## src/rtl/ula_pkg.sv

```systemverilog
// Shared ULA port constants, default audio weights and common types.
// Pure declarations: no latency, no backpressure.
package ula_pkg;
    localparam int PORT_FE_BORDER_LSB = 0;
    localparam int MIC_BIT            = 3;
    localparam int EAR_BIT            = 4;
    localparam int TAPE_READ_BIT      = 6;

    localparam int DEF_SAMPLE_W    = 16;
    localparam int DEF_EAR_WEIGHT  = 24576;
    localparam int DEF_MIC_WEIGHT  = 4096;
    localparam int DEF_TAPE_WEIGHT = 8192;

    typedef logic [2:0] border_t;
endpackage

```

## src/rtl/ula_port_fe_audio_if.sv

```systemverilog
// CPU-side port bundle: I/O write bus and PCM sample request/response.
// Sample returns one cycle after its strobe; no backpressure (consumer must take every pulse).
interface ula_port_fe_audio_if #(
    parameter int SAMPLE_W = 16
) ();
    logic                io_we;
    logic                addr0;
    logic [7:0]          din;
    logic                sample_stb;
    logic [SAMPLE_W-1:0] pcm;
    logic                pcm_valid;

    modport master (output io_we, addr0, din, sample_stb, input pcm, pcm_valid);
    modport slave  (input io_we, addr0, din, sample_stb, output pcm, pcm_valid);
endinterface

```

## src/rtl/ula_sync_filter.sv

```systemverilog
// Two-flop synchroniser plus stability filter; q follows d_async after 2 + FILTER_LEN stable cycles.
// No handshake: shorter pulses are swallowed.
module ula_sync_filter #(
    parameter int FILTER_LEN = 4
) (
    input  logic clk,
    input  logic reset,
    input  logic d_async,
    output logic q
);
    localparam int CNT_W = $clog2(FILTER_LEN + 1);

    logic [1:0]       sync;
    logic [CNT_W-1:0] cnt;

    // q flips on the cycle the count would reach FILTER_LEN
    always_ff @(posedge clk) begin
        if (reset) begin
            sync <= '0;
            cnt  <= '0;
            q    <= 1'b0;
        end else begin
            sync <= {sync[0], d_async};
            if (sync[1] == q) begin
                cnt <= '0;
            end else if (cnt == CNT_W'(FILTER_LEN - 1)) begin
                q   <= sync[1];
                cnt <= '0;
            end else begin
                cnt <= cnt + 1'b1;
            end
        end
    end
endmodule

```

## src/rtl/ula_port_fe_audio.sv

```systemverilog
// Port 0xFE latch, tape filter, weighted PCM + sigma-delta audio and activity LED.
// Writes and samples land 1 cycle later; no backpressure on either path.
module ula_port_fe_audio
    import ula_pkg::*;
#(
    parameter int SAMPLE_W    = DEF_SAMPLE_W,
    parameter int EAR_WEIGHT  = DEF_EAR_WEIGHT,
    parameter int MIC_WEIGHT  = DEF_MIC_WEIGHT,
    parameter int TAPE_WEIGHT = DEF_TAPE_WEIGHT,
    parameter int FILTER_LEN  = 4,
    parameter int LED_DIV_W   = 7
) (
    input  logic                      clk,
    input  logic                      reset,
    ula_port_fe_audio_if.slave        bus,
    input  logic                      tape_in,
    input  logic                      tape_monitor,
    output border_t                   border,
    output logic                      mic,
    output logic                      ear,
    output logic                      tape_bit,
    output logic                      dsm_out,
    output logic                      activity_led
);
    localparam int LW = SAMPLE_W + 2;

    if (SAMPLE_W < 8 || SAMPLE_W > 24) begin : g_bad_sample_w
        $error("SAMPLE_W must be within 8..24");
    end
    if (EAR_WEIGHT < 0 || EAR_WEIGHT >= (1 << SAMPLE_W)) begin : g_bad_ear_w
        $error("EAR_WEIGHT must fit in SAMPLE_W bits");
    end
    if (MIC_WEIGHT < 0 || MIC_WEIGHT >= (1 << SAMPLE_W)) begin : g_bad_mic_w
        $error("MIC_WEIGHT must fit in SAMPLE_W bits");
    end
    if (TAPE_WEIGHT < 0 || TAPE_WEIGHT >= (1 << SAMPLE_W)) begin : g_bad_tape_w
        $error("TAPE_WEIGHT must fit in SAMPLE_W bits");
    end
    if (FILTER_LEN < 1) begin : g_bad_filter
        $error("FILTER_LEN must be at least 1");
    end
    if (LED_DIV_W < 1) begin : g_bad_led_div
        $error("LED_DIV_W must be at least 1");
    end

    logic [LW-1:0]        sum;
    logic [SAMPLE_W-1:0]  level;
    logic [SAMPLE_W:0]    acc;
    logic                 act_r;
    logic                 act_prev;
    logic [LED_DIV_W-1:0] led_cnt;
    logic                 unused_din;

    assign unused_din = ^bus.din[7:5];

    ula_sync_filter #(.FILTER_LEN(FILTER_LEN)) u_tape_filter (
        .clk     (clk),
        .reset   (reset),
        .d_async (tape_in),
        .q       (tape_bit)
    );

    // Two guard bits hold the worst-case three-way sum before clamping
    always_comb begin
        sum = '0;
        if (ear)                     sum = sum + LW'(EAR_WEIGHT);
        if (mic)                     sum = sum + LW'(MIC_WEIGHT);
        if (tape_monitor && tape_bit) sum = sum + LW'(TAPE_WEIGHT);
        level = (|sum[LW-1:SAMPLE_W]) ? '1 : sum[SAMPLE_W-1:0];
    end

    // The accumulator MSB is the carry of the last add, i.e. the bitstream
    assign dsm_out = acc[SAMPLE_W];

    always_ff @(posedge clk) begin
        if (reset) begin
            border        <= '0;
            mic           <= 1'b0;
            ear           <= 1'b0;
            bus.pcm       <= '0;
            bus.pcm_valid <= 1'b0;
            acc           <= '0;
            act_r         <= 1'b0;
            act_prev      <= 1'b0;
            led_cnt       <= '0;
            activity_led  <= 1'b0;
        end else begin
            if (bus.io_we && !bus.addr0) begin
                border <= bus.din[PORT_FE_BORDER_LSB +: $bits(border_t)];
                mic    <= bus.din[MIC_BIT];
                ear    <= bus.din[EAR_BIT];
            end
            if (bus.sample_stb) begin
                bus.pcm <= level;
            end
            bus.pcm_valid <= bus.sample_stb;
            acc           <= {1'b0, acc[SAMPLE_W-1:0]} + {1'b0, level};
            act_r         <= ear ^ mic ^ tape_bit;
            act_prev      <= act_r;
            if (act_r && !act_prev) begin
                if (led_cnt == '0) begin
                    activity_led <= ~activity_led;
                end
                led_cnt <= led_cnt - 1'b1;
            end
        end
    end
endmodule

```

## src/flat_wrapper.sv

```systemverilog
// flat-port wrapper written by rule: the top's interface ports become plain ports
module ula_port_fe_audio_flat import ula_pkg::*;
#(
    parameter int SAMPLE_W    = DEF_SAMPLE_W,
    parameter int EAR_WEIGHT  = DEF_EAR_WEIGHT,
    parameter int MIC_WEIGHT  = DEF_MIC_WEIGHT,
    parameter int TAPE_WEIGHT = DEF_TAPE_WEIGHT,
    parameter int FILTER_LEN  = 4,
    parameter int LED_DIV_W   = 7
)
  (clk, reset, tape_in, tape_monitor, border, mic, ear, tape_bit, dsm_out, activity_led, bus_io_we, bus_addr0, bus_din, bus_sample_stb, bus_pcm, bus_pcm_valid);
  ula_port_fe_audio_if #(.SAMPLE_W(SAMPLE_W)) bus_i ();
  input  logic clk;
  input  logic reset;
  input  logic tape_in;
  input  logic tape_monitor;
  output border_t border;
  output logic mic;
  output logic ear;
  output logic tape_bit;
  output logic dsm_out;
  output logic activity_led;
  input wire logic [$bits(bus_i.io_we)-1:0] bus_io_we;
  input wire logic [$bits(bus_i.addr0)-1:0] bus_addr0;
  input wire logic [$bits(bus_i.din)-1:0] bus_din;
  input wire logic [$bits(bus_i.sample_stb)-1:0] bus_sample_stb;
  output wire logic [$bits(bus_i.pcm)-1:0] bus_pcm;
  output wire logic [$bits(bus_i.pcm_valid)-1:0] bus_pcm_valid;
  assign bus_i.io_we = bus_io_we;
  assign bus_i.addr0 = bus_addr0;
  assign bus_i.din = bus_din;
  assign bus_i.sample_stb = bus_sample_stb;
  assign bus_pcm = bus_i.pcm;
  assign bus_pcm_valid = bus_i.pcm_valid;
  ula_port_fe_audio #(.SAMPLE_W(SAMPLE_W), .EAR_WEIGHT(EAR_WEIGHT), .MIC_WEIGHT(MIC_WEIGHT), .TAPE_WEIGHT(TAPE_WEIGHT), .FILTER_LEN(FILTER_LEN), .LED_DIV_W(LED_DIV_W)) u_core (.clk(clk), .reset(reset), .bus(bus_i), .tape_in(tape_in), .tape_monitor(tape_monitor), .border(border), .mic(mic), .ear(ear), .tape_bit(tape_bit), .dsm_out(dsm_out), .activity_led(activity_led));
endmodule
```

## config.mk

```make
export PLATFORM = asap7
export DESIGN_NAME = ula_port_fe_audio_flat
export DESIGN_NICKNAME = d
export VERILOG_FILES = /design/src/rtl/ula_pkg.sv /design/src/rtl/ula_port_fe_audio_if.sv /design/src/rtl/ula_sync_filter.sv /design/src/rtl/ula_port_fe_audio.sv /design/src/flat_wrapper.sv
export SDC_FILE = /design/constraint.sdc
export NUM_CORES = 1
export LEC_CHECK = 0
export BUFFER_PORTS_ARGS = -buffer_cell BUFx3_ASAP7_75t_R
export CAP_MARGIN = 20
export CELL_PAD_IN_SITES_DETAIL_PLACEMENT = 0
export CELL_PAD_IN_SITES_GLOBAL_PLACEMENT = 1
export CORE_ASPECT_RATIO = 1.75
export CORE_MARGIN = 1.2
export CORE_UTILIZATION = 35
export CORNER = TC
export DETAILED_ROUTE_END_ITERATION = 7
export GPL_TIMING_DRIVEN = 0
export PLACE_DENSITY = 0.67
export SYNTH_ARGS = -nofsm -noshare
export SYNTH_HDL_FRONTEND = slang
export SYNTH_SLANG_ARGS = --single-unit
```

## constraint.sdc

```tcl
# times in ps, capacitances in fF
create_clock -name clk -period 280 [get_ports clk]
set_input_delay 28 -clock clk [delete_from_list [all_inputs] [get_ports clk]]
set_output_delay 28 -clock clk [all_outputs]
set_load 5 [all_outputs]
```

; ---- Word-level counts from Yosys, hierarchy flattened
; Index checks and enable logic that the tools add are counted.
[word_totals]
inputBits = 15
output_inout_bits = 25
ff_bits = 55
elab_cells = 38
[classes]
eq_ne = 2
muxes = 4
add_sub_neg = 5
bitwise_logic = 4
n_reduce_logical = 10
[op_table]
columns = operator, count
row1 = two-way mux 18 bit, 2
row2 = "adder 18 x 14 -> 18 bit, second input constant", 1
row3 = adder 16 x 16 -> 17 bit, 1
row4 = "adder 15 x 13 -> 16 bit, second input constant", 1
row5 = two-way mux 16 bit, 1
row6 = two-way mux 15 bit, 1
row7 = logical NOT 7 bit, 1
row8 = "subtractor 7 x 1 -> 7 bit, second input constant", 1
row9 = AND reduction 2 bit, 2
row10 = "adder 3 x 1 -> 3 bit, second input constant", 1
row11 = "== test 3 x 2 -> 1 bit, second input constant", 1
row12 = logical AND 1 bit, 3
row13 = OR reduction 3 bit, 1
row14 = logical NOT 1 bit, 2
row15 = NOT 1 bit, 2
row16 = OR reduction 2 bit, 1
row17 = XOR 1 bit, 2
row18 = == test 1 bit, 1

; ---- Logic depth before layout (Yosys ltp)
; Gate-level depths: netlist (run 1).
[logic_depth]
ltp_word = 8
ltp_mapped = 9
depth_no_buf = 8

; ---- Modules after synthesis
; Synthesis (run 1) repeated with hierarchy kept, for this count alone.
[hier_totals]
hier_cells = 161
area_unflattened_um2 = 21.287
[modules_own_cells]
columns = mod, instances, cells_each, seq_area_each_um2, area_each_um2
row1 = ula_port_fe_audio, 1, 141, 7.290, 18.196
row2 = ula_sync_filter, 1, 20, 1.750, 3.091

; ---- Worst setup path after synthesis (run 1)
; OpenSTA, ideal clock, no wires.
[synth_path]
path_type = register to register
startpoint = reg u_core.ear
endpoint = reg u_core.acc[16]
path_stages_with_launch = 9
n_path_buf = 0
slack_ps = 6.8
t_required_ps = 259.7
period_less_slack_ps = 273.2
setup_ps = 20.3
arrival_time_ps = 252.9
cell_sequence = DFFHQNx1 -> INVx2 -> AO21x1 -> NAND2x1 -> FAx1 -> INVx1 -> MAJx2 -> MAJx2 -> NOR2x1
[synth_between]
elab_chain_cells = 8
[synth_lines]
columns = item, line
row1 = start: declaration, ula_port_fe_audio.sv:20  ; output logic ear,
row2 = start signal: assignment, ula_port_fe_audio.sv:91  ; ear <= bus.din[EAR_BIT];
row3 = two-way mux 15 bit (*), ula_port_fe_audio.sv:66  ; if (ear) sum = sum + LW'(EAR_WEIGHT);
row4 = adder 15 x 13 -> 16 bit, ula_port_fe_audio.sv:67  ; if (mic) sum = sum + LW'(MIC_WEIGHT);
row5 = two-way mux 18 bit (*), ula_port_fe_audio.sv:67
row6 = adder 18 x 14 -> 18 bit, ula_port_fe_audio.sv:68  ; if (tape_monitor && tape_bit) sum = sum + LW'(TAPE_WEIGHT);
row7 = two-way mux 18 bit (*), ula_port_fe_audio.sv:68
row8 = OR reduction 2 bit, ula_port_fe_audio.sv:69  ; level = (|sum[LW-1:SAMPLE_W]) ? '1 : sum[SAMPLE_W-1:0];
row9 = two-way mux 16 bit (*), ula_port_fe_audio.sv:69
row10 = adder 16 x 16 -> 17 bit (*), ula_port_fe_audio.sv:97  ; acc <= {1'b0, acc[SAMPLE_W-1:0]} + {1'b0, level};
row11 = end signal: assignment, ula_port_fe_audio.sv:97
row12 = end: declaration, ula_port_fe_audio.sv:48  ; logic [SAMPLE_W:0] acc;
; Every way passes the cells marked *; elsewhere a longest branch is shown, timed or not.
; A chain may end at the register's enable or synchronous reset.

; ---- Final worst setup path (run 1)
[layout_path]
startpoint = reg u_core.ear
endpoint = reg u_core.acc[14]
; The elaborated chain is that of the path after synthesis.

==> impl_metrics.toml, run 1 <==
[status]
outcome = "finished clean"

[logic_synthesis]
netlist_instances = 155
syn_area_per_cell_um2 = 0.136
synthTopCellsByCount = "31 x DFFHQNx1, 20 x INVx1, 16 x BUFx2, 11 x OA211x2"
synth_xor_area_share_pct = 7.69
synth-adder-area-share_pct = 2.22
synth_most_common_cell = "DFFHQNx1"
synthTopCellsByArea = "DFFHQNx1 43%, OA211x2 6.1%, BUFx2 5.5%"
synth_top_area_share_pct = 42.9
ys.flop_type = "DFFHQNx1"
yosysWarnings = 1
synth.distinct_cells = 32
synthSimpleGateAreaFrac_pct = 17.0
synth-seq-cells = 31
yosysTopAreaCell = "DFFHQNx1"
postSynth.asyncResetShare_pct = 0
synth_compound_area_share_pct = 18.4
synth_comb_area_leader = "compound AO/OA/AOI/OAI gates"
synth.yosys.seq_area_share_pct = 42.9
synth_area_um2 = 21.1

[timing]
min_period_ps = 267
finalMaxSlewViolations = 0
setup_viol = 0
grt_setup_unrepaired = "false"
tightest_slew_ps = 53.0
fin_skew_ps = 4.40
relSlewSlack_pct = 83.4
hold_viol = 0
fin_setup_tns_ps = 0
finalCritPeriodShare_pct = 95.5
fmax_mhz = 3740

[worst_setup_path]
cp.arrival_ps = 311
startpoint = "u_core.ear"
ff2ff_setup_slack_ps = 13
crit_end = "u_core.acc[14]"
critPathRequiredTime_ps = 324
r2r_end = "u_core.acc[14]"
ff2ff_path_depth = 7
path_class = "flop to flop"
end_kind = "flop"
r2r-start = "u_core.ear"
start_kind = "flop"
cp_max_fo = 5

[place]
gp_congestion = 0.508
dpl.hpwl_um = 301
portBuffers = 22

[clock_network]
clockBufferDepth = 2
clock_sinks = 31
tritoncts = "done"
htree_levels = 2
cts-root-buf = "BUFx2"
clk_latency_ps = 51
clk_pin_slew_ps = 32
numCtsBuffers = 5

[grt]
overflow = 0
grt_start_max_net_pins = 11
grt_usage_pct = 4.60
grt_pass1_wl_um = 607
grt_pass1_vias = 1375

[finish]
drive_above_1_share_pct = 50.5
post-route-util_pct = 46.8
syn2layout_area_growth_pct = 28.2
diodes = 0
final_nets = 219

[power_and_ir_drop]
power_density_nw_per_um2 = 11200
ir_drop_mv = 5.02
power.leakage_nw = 24.3

[floorplan]
start_util_pct = 36.5
die_h_um = 12.7
die-width_um = 8.26
dieArea_um2 = 105
core_area_um2 = 57.7
pin_count = 40
fp-row-count = 37

[route]
post-route-drc-count = 0
totalWireLength_um = 365
first_iter_violations = 37
routed-via-count = 1351
ant_nets = 0
vias_per_cell = 4.86
drtPass1Iterations = 3
wl_m4_um = 31
m2_length_um = 111
m3WireLength_um = 201
wl_per_cell_um = 1.31

[worst_hold_path]
hold_path_class = "input port to flop"

[flow_run]
drv_cap = 0
## layout make-up
| cell class | instances | area (um2) |
|---|---|---|
| plain buffers | 18 | 1.40 |
| clock buffers | 7 | 0.685 |
| clock inverters | 1 | 0.0729 |
| fillers | 308 | 30.7 |
| inverters | 22 | 1.04 |
| multi-input cells | 83 | 9.55 |
| flip-flops and latches | 31 | 9.04 |
| well taps | 74 | 2.16 |
| tie cells | 12 | 0.525 |
| repair buffers | 30 | 2.52 |
## how the worst min path moves through the flow
stage | start | endpoint | cells after the start
after floorplan | tape_in | u_core.u_tape_filter.sync[0] | 1
after global placement | tape_in | u_core.u_tape_filter.sync[0] | 2
after detailed placement | u_core.u_tape_filter.sync[0] | u_core.u_tape_filter.sync[1] | 1
after CTS | bus_din[0] | u_core.border[0] | 2
after global routing | tape_in | u_core.u_tape_filter.sync[0] | 3
final | tape_in | u_core.u_tape_filter.sync[0] | 3
## what timing repair did
| item | in CTS | in global routing |
|---|---|---|
| setup endpoints to repair | 0 | 2 |
| setup buffers | 0 | 1 |
| resized for setup | 0 | 1 |
| endpoints found under the hold margin | 5 | 5 |
| hold buffers | 2 | 5 |
## state kept, by name (all words and copies together) (netlist names), 2 cells and up
signal                     count
u_core.u_tape_filter.cnt       3
u_core.border                  3
u_core.acc                     5
u_core.u_tape_filter.sync      2
u_core.led_cnt                 7
u_core.bus.pcm                 4
## kinds of logic (layout without fill, tap and decap cells)
group                    Yosys count  in the layout
AO/OA/AOI/OAI                     34             34
buffers and inverters             40             78
XOR/XNOR                          10             10
flip-flops                        31             31
other                              1             12
AND/OR/NAND/NOR                   36             36
adder cells (fa/ha/maj)            3              3
## layout by cell type (no fill, tap or decap), types with 2 or more instances in the layout
master    count
TIELOx1      12
AND4x1        3
BUFx2        28
AO21x1        7
AOI21x1       5
NAND2x1       8
OAI21x1       3
OA21x2        5
AND2x2        8
OA31x2        2
DFFHQNx1     31
NOR2x1        3
INVx1        20
XNOR2x2       6
MAJx2         2
OA211x2      11
BUFx3        24
AND3x1        5
XOR2x2        3
OR2x2         2
## per-layer routing
layer / vias up / GRT usage, % / part of all wire [%]
M7: - / 0 / 0
M6: 0 / 0 / 0
M5: 0 / 2.16 / 5.8
M4: 25 / 2.34 / 8.5
M3: 70 / 10.6 / 55
M2: 685 / 7.11 / 30
M1: 571 / - / -
## stage by stage
stage                     std cells  hold WS (ps)  area, um2  total power, mW  worst slack, ps
after global placement          262          49.5       25.6            0.216             6.93
after detailed placement        262          49.5       25.6            0.218             6.22
after global routing            278          1.67       27.0            0.312             1.69
after floorplan                 166          34.0       21.5            0.206             6.76
final                           278          6.24       27.0            0.302             12.7
after CTS                       272          1.39       26.5            0.302             3.63
## power by group
group          internal, mW  switching, mW  leakage (nW)
Clock                0.0410         0.0474         0.861
Sequential            0.142        0.00768          6.92
Combinational        0.0328         0.0312          16.6
## worst max-delay path, stage by stage (launching register included)
cell	delay, ps
DFFHQNx1	74
INVx2	24
AO21x1	24
NAND2x1	16
FAx1	31
XNOR2x2	43
XNOR2x2	28
AND2x2	19
Power figures use the tool's default switching activity.
==> run 2: changes to the inputs <==
Settings changed: SYNTH_HIERARCHICAL set to 1, SYNTH_MINIMUM_KEEP_SIZE set to 0.
==> run 2 against run 1 <==
Effect of this change: die area rose by 0.85%; final area decreased by 0.49%; global-route usage grew 0.12 points; highest routed layer unchanged; first-iteration DRC count down 11%; worst hold slack got worse by 0.33 ps; final cell count increased by 0.72%; synthesized cell count up 3.9%; area after synthesis is 1.1% higher; critical endpoint is now u_core/acc[14]; non-clock buffer count fell by 1.
==> impl_metrics.toml, run 2 <==
[status]
outcome = "finished clean"

[logic_synthesis]
yosysTopAreaCell = "DFFHQNx1"
synth_top_area_share_pct = 42.5
yosysWarnings = 34
syn_area_per_cell_um2 = 0.132
synth-seq-cells = 31
synthTopCellsByCount = "31 x DFFHQNx1, 20 x INVx1, 16 x BUFx2, 10 x AND2x2, 10 x OA211x2"
synth_most_common_cell = "DFFHQNx1"
synth_area_um2 = 21.3
netlist_instances = 161
synthTopCellsByArea = "DFFHQNx1 42%, XNOR2x2 6.0%, BUFx2 5.5%"
synth.distinct_cells = 28
ys.flop_type = "DFFHQNx1"
postSynth.asyncResetShare_pct = 0
synth.yosys.seq_area_share_pct = 42.5

[route]
totalWireLength_um = 379
vias_per_cell = 5.03
wl_per_cell_um = 1.35
post-route-drc-count = 0
ant_nets = 0
drtPass1Iterations = 2
routed-via-count = 1408
first_iter_violations = 33

[timing]
fin_ws_ps = 10.5
grt_setup_unrepaired = "false"
setup_viol = 0
hold_viol = 0
fin_skew_ps = 3.64
finalCritPeriodShare_pct = 96.2
tightest_slew_ps = 59.4
min_period_ps = 269
relSlewSlack_pct = 81.4
finalMaxSlewViolations = 0
fmax_mhz = 3710

[worst_setup_path]
path_class = "flop to flop"
cp.arrival_ps = 308
critPathRequiredTime_ps = 319
cp_max_fo = 6
end_kind = "flop"
ff2ff_setup_slack_ps = 11
start_kind = "flop"

[finish]
reg_top3 = "u_core/led_cnt: 7 flops, u_core/acc: 5 flops, u_core/bus.pcm: 4 flops"
post-route-util_pct = 46.1
diodes = 0
fin_area_um2 = 26.9
layout.cells.most_common = "DFFHQNx1"
final_nets = 223
syn2layout_area_growth_pct = 26.2
drive_above_1_share_pct = 47.6
regMostFlops = "u_core/led_cnt"
final_cell_mix = "31 x DFFHQNx1, 25 x BUFx2, 25 x BUFx3"
fillers = 321
multi_input_area_um2 = 9.72
register_area_um2 = 9.04
largest_reg_flops = 7

[floorplan]
fp-row-count = 37
die_h_um = 12.7
core_area_um2 = 58.3
pin_count = 40
dieArea_um2 = 105
start_util_pct = 36.5
die-width_um = 8.30

[clock_network]
clk_pin_slew_ps = 27
clockBufferDepth = 2
cts.repair.resized = 0
cts-root-buf = "BUFx2"
clock_sinks = 31
clk_latency_ps = 50
tritoncts = "done"
htree_levels = 2
numCtsBuffers = 5

[power_and_ir_drop]
ir_drop_mv = 3.68
power.leakage_nw = 24.5
power_density_nw_per_um2 = 10400
power_uw = 279

[grt]
grt_start_max_net_pins = 11
overflow = 0
grt_pass1_wl_um = 625
grt_pass1_vias = 1444
grt_usage_pct = 4.72

[place]
gp_congestion = 0.474
portBuffers = 23
dpl.hpwl_um = 306
pre_cts_slack_ps = -20.9
dpl_cell_area_um2 = 26.0

[flow_run]
drv_cap = 0

[worst_hold_path]
hold_path_class = "input port to flop"
## run 2: changes by cell type after synthesis, moves of 2 or more
cell | previous run | this run
AND5x1 | 0 | 3
AND2x2 | 8 | 10
BUFx6f | 1 | 3
MAJx2 | 2 | 0
NOR2x1 | 3 | 5
OA31x2 | 2 | 0
OR2x2 | 2 | 4
XNOR2x2 | 6 | 8
## run 2: path summary, 6_finish.rpt
check / startpoint / to / depth (start not counted)
worst min-delay path: bus_din[3] / u_core/mic / 2
worst max-delay path: u_core/u_tape_filter/q / u_core/acc[14] / 7
worst min register to register: u_core/u_tape_filter/sync[0] / u_core/u_tape_filter/sync[1] / 1
worst max register to register: u_core/u_tape_filter/q / u_core/acc[14] / 7
## run 2: what timing repair did
action	in CTS	in global routing
endpoints found under the setup margin	2	2
hold buffers	3	0
cloned	0	0
hold endpoints to repair	2	0
setup buffers	2	0
pin swaps	2	1
## run 2: cells by family (layout without fill, tap and decap cells)
logic type / Yosys count / after routing / share of synthesized area [%]
and+or+nand+nor: 41 / 41 / 17.7
adders and majority gates: 2 / 2 / 1.64
other: 1 / 12 / 0.205
DFF: 31 / 31 / 42.5
xor gates and xnor gates: 11 / 11 / 8.36
AOI/OAI and AO/OA: 35 / 35 / 17.7
buffers and inverters: 40 / 74 / 11.9
## run 2: metal layers
layer / vias to the layer above / GRT usage, % / routed length (um)
M1: 590 / - / -
M2: 719 / 7.42 / 116
M3: 68 / 10.1 / 200
M4: 31 / 2.53 / 29
M5: 0 / 3.08 / 33
M6: 0 / 0 / 0
M7: - / 0 / 0
## run 2: cell type report
type	instances	share of cell area [%]
multi-input combinational	89	36.2
sequential	31	33.7
timing repair buffer	28	8.96
tap	74	8.03
buffer	19	5.97
inverter	21	3.58
tie	12	1.95
clock buffer	6	1.63
## run 2: per-stage QoR
step / setup TNS (ps) / hold WS [ps] / std cells
after floorplan: -26.8 / 23.5 / 172
after global placement: -29.2 / 41.3 / 269
after detailed placement: -36.3 / 41.9 / 269
after CTS: 0 / 4.71 / 280
after global routing: 0 / 1.73 / 280
final: 0 / 5.91 / 280
## run 2: worst max-delay path, stage by stage, from the launching register on
cell      delay (ps)
DFFHQNx1          65
INVx3             18
NAND2x2           15
XNOR2x2           40
FAx1              30
XNOR2x2           43
XNOR2x2           28
AND2x2            19
## run 2: where the power goes
| part | internal, mW | switching, mW |
|---|---|---|
| Combinational | 0.0340 | 0.0322 |
| Clock | 0.0217 | 0.0403 |
| Sequential | 0.143 | 0.00803 |
| Total | 0.198 | 0.0805 |
==> run 3: changes to the inputs <==
Settings changed: PLACE_DENSITY 0.67 to 0.71.
==> run 3 against run 2 <==
Effect of this change: fmax grew 0.14%; via count grew 0.78%; clock skew grew 0.95 ps; sequential power is essentially flat; die area is the same; setup slack gained 0.38 ps; register-to-register slack is essentially flat; first-iteration DRC count shrank 21%; count of clock-buffer cells in the layout grew 1; critical endpoint unchanged; highest routed layer unchanged; critical path type unchanged.
==> impl_metrics.toml, run 3 (synthesis results as in run 2) <==
[place]
dpl.hpwl_um = 307
portBuffers = 23
dpl_cell_area_um2 = 26.0
dp_cells = 269
pre_cts_slack_ps = -19.4
gp_congestion = 0.480

[finish]
diodes = 0
syn2layout_area_growth_pct = 29.0
regMostFlops = "u_core/led_cnt"
post-route-util_pct = 47.1
reg_top3 = "u_core/led_cnt: 7 flops, u_core/acc: 5 flops, u_core/bus.pcm: 4 flops"
fin_area_um2 = 27.5
largest_reg_flops = 7
layout.cells.most_common = "DFFHQNx1"
drive_above_1_share_pct = 48.8
final_cell_mix = "31 x DFFHQNx1, 29 x BUFx3, 24 x BUFx2"
final_nets = 227
instances_no_fill = 285

[timing]
min_period_ps = 269
finalCritPeriodShare_pct = 96.1
hold_viol = 0
setup_viol = 0
fin_ws_ps = 10.9
grt_setup_unrepaired = "false"
fin_setup_tns_ps = 0
finalMaxSlewViolations = 0
hold_ws_ps = 4.17
relSlewSlack_pct = 81.4
fin_skew_ps = 4.59
tightest_slew_ps = 59.6
fmax_mhz = 3720

[grt]
grt_usage_pct = 4.64
grt_start_max_net_pins = 11
grt_pass1_vias = 1458
overflow = 0
grt_pass1_wl_um = 624

[route]
wl_m4_um = 26
drtPass1Iterations = 3
first_iter_violations = 26
m2_length_um = 119
totalWireLength_um = 377
top_layer = "M5"
vias_per_cell = 4.98
m3WireLength_um = 204
wl_per_cell_um = 1.32
post-route-drc-count = 0
ant_nets = 0
routed-via-count = 1419

[floorplan]
dieArea_um2 = 105
core_area_um2 = 58.3
start_util_pct = 36.5
die-width_um = 8.30
fp-row-count = 37
die_h_um = 12.7
pin_count = 40

[clock_network]
clock_sinks = 31
clk_pin_slew_ps = 30
clockBufferDepth = 2
numCtsBuffers = 5
htree_levels = 2
cts.repair.resized = 0
tritoncts = "done"
clk_latency_ps = 50
cts-root-buf = "BUFx2"

[worst_setup_path]
cp_max_fo = 4
path_class = "flop to flop"
cp.arrival_ps = 307
start_kind = "flop"
ff2ff_setup_slack_ps = 11
critPathRequiredTime_ps = 318
end_kind = "flop"

[power_and_ir_drop]
power_density_nw_per_um2 = 10900
power_uw = 300
ir_drop_mv = 3.72
power.leakage_nw = 25.7

[status]
outcome = "finished clean"

[flow_run]
drv_cap = 0

[worst_hold_path]
hold_path_class = "input port to flop"
run 3: report_power, final:
| group | internal (mW) | leakage [nW] | switching [mW] |
|---|---|---|---|
| Sequential | 0.143 | 6.92 | 0.00791 |
| Clock | 0.0396 | 0.784 | 0.0438 |
| Combinational | 0.0340 | 18.0 | 0.0321 |
| Total | 0.216 | 25.7 | 0.0838 |
run 3: path summary, 6_finish.rpt:
path,start,end,depth (start not counted)
worst max-delay path,u_core/u_tape_filter/q,u_core/acc[14],7
worst min-delay path,bus_din[3],u_core/mic,2
worst max register to register,u_core/u_tape_filter/q,u_core/acc[14],7
worst min register to register,u_core/u_tape_filter/sync[0],u_core/u_tape_filter/sync[1],1
run 3: metal layers:
metal,vias up,track usage (%)
M6,0,0
M7,-,0
M2,730,7.12
M3,56,10.4
M5,0,2.85
M1,599,-
M4,34,2.17
run 3: area by class of cell:
class                   count  area [um2]
fillers                   336        30.8
well taps                  74        2.16
flip-flops and latches     31        9.04
clock buffers               7       0.685
multi-input cells          89        9.72
plain buffers              19        1.60
inverters                  21       0.962
repair buffers             32        2.76
tie cells                  12       0.525
run 3: repair_timing:
action | in CTS | in global routing
setup buffers | 2 | 4
pin swaps | 2 | 1
endpoints found under the setup margin | 2 | 2
hold buffers | 3 | 0
gates cloned | 0 | 0
endpoints found under the hold margin | 2 | 0
run 3: worst max-delay path, stage by stage (launching register included):
cell and delay (ps):
DFFHQNx1 65, INVx3 16, NAND2x2 14, XNOR2x2 40, FAx1 31, XNOR2x2 43
XNOR2x2 28, AND2x2 19
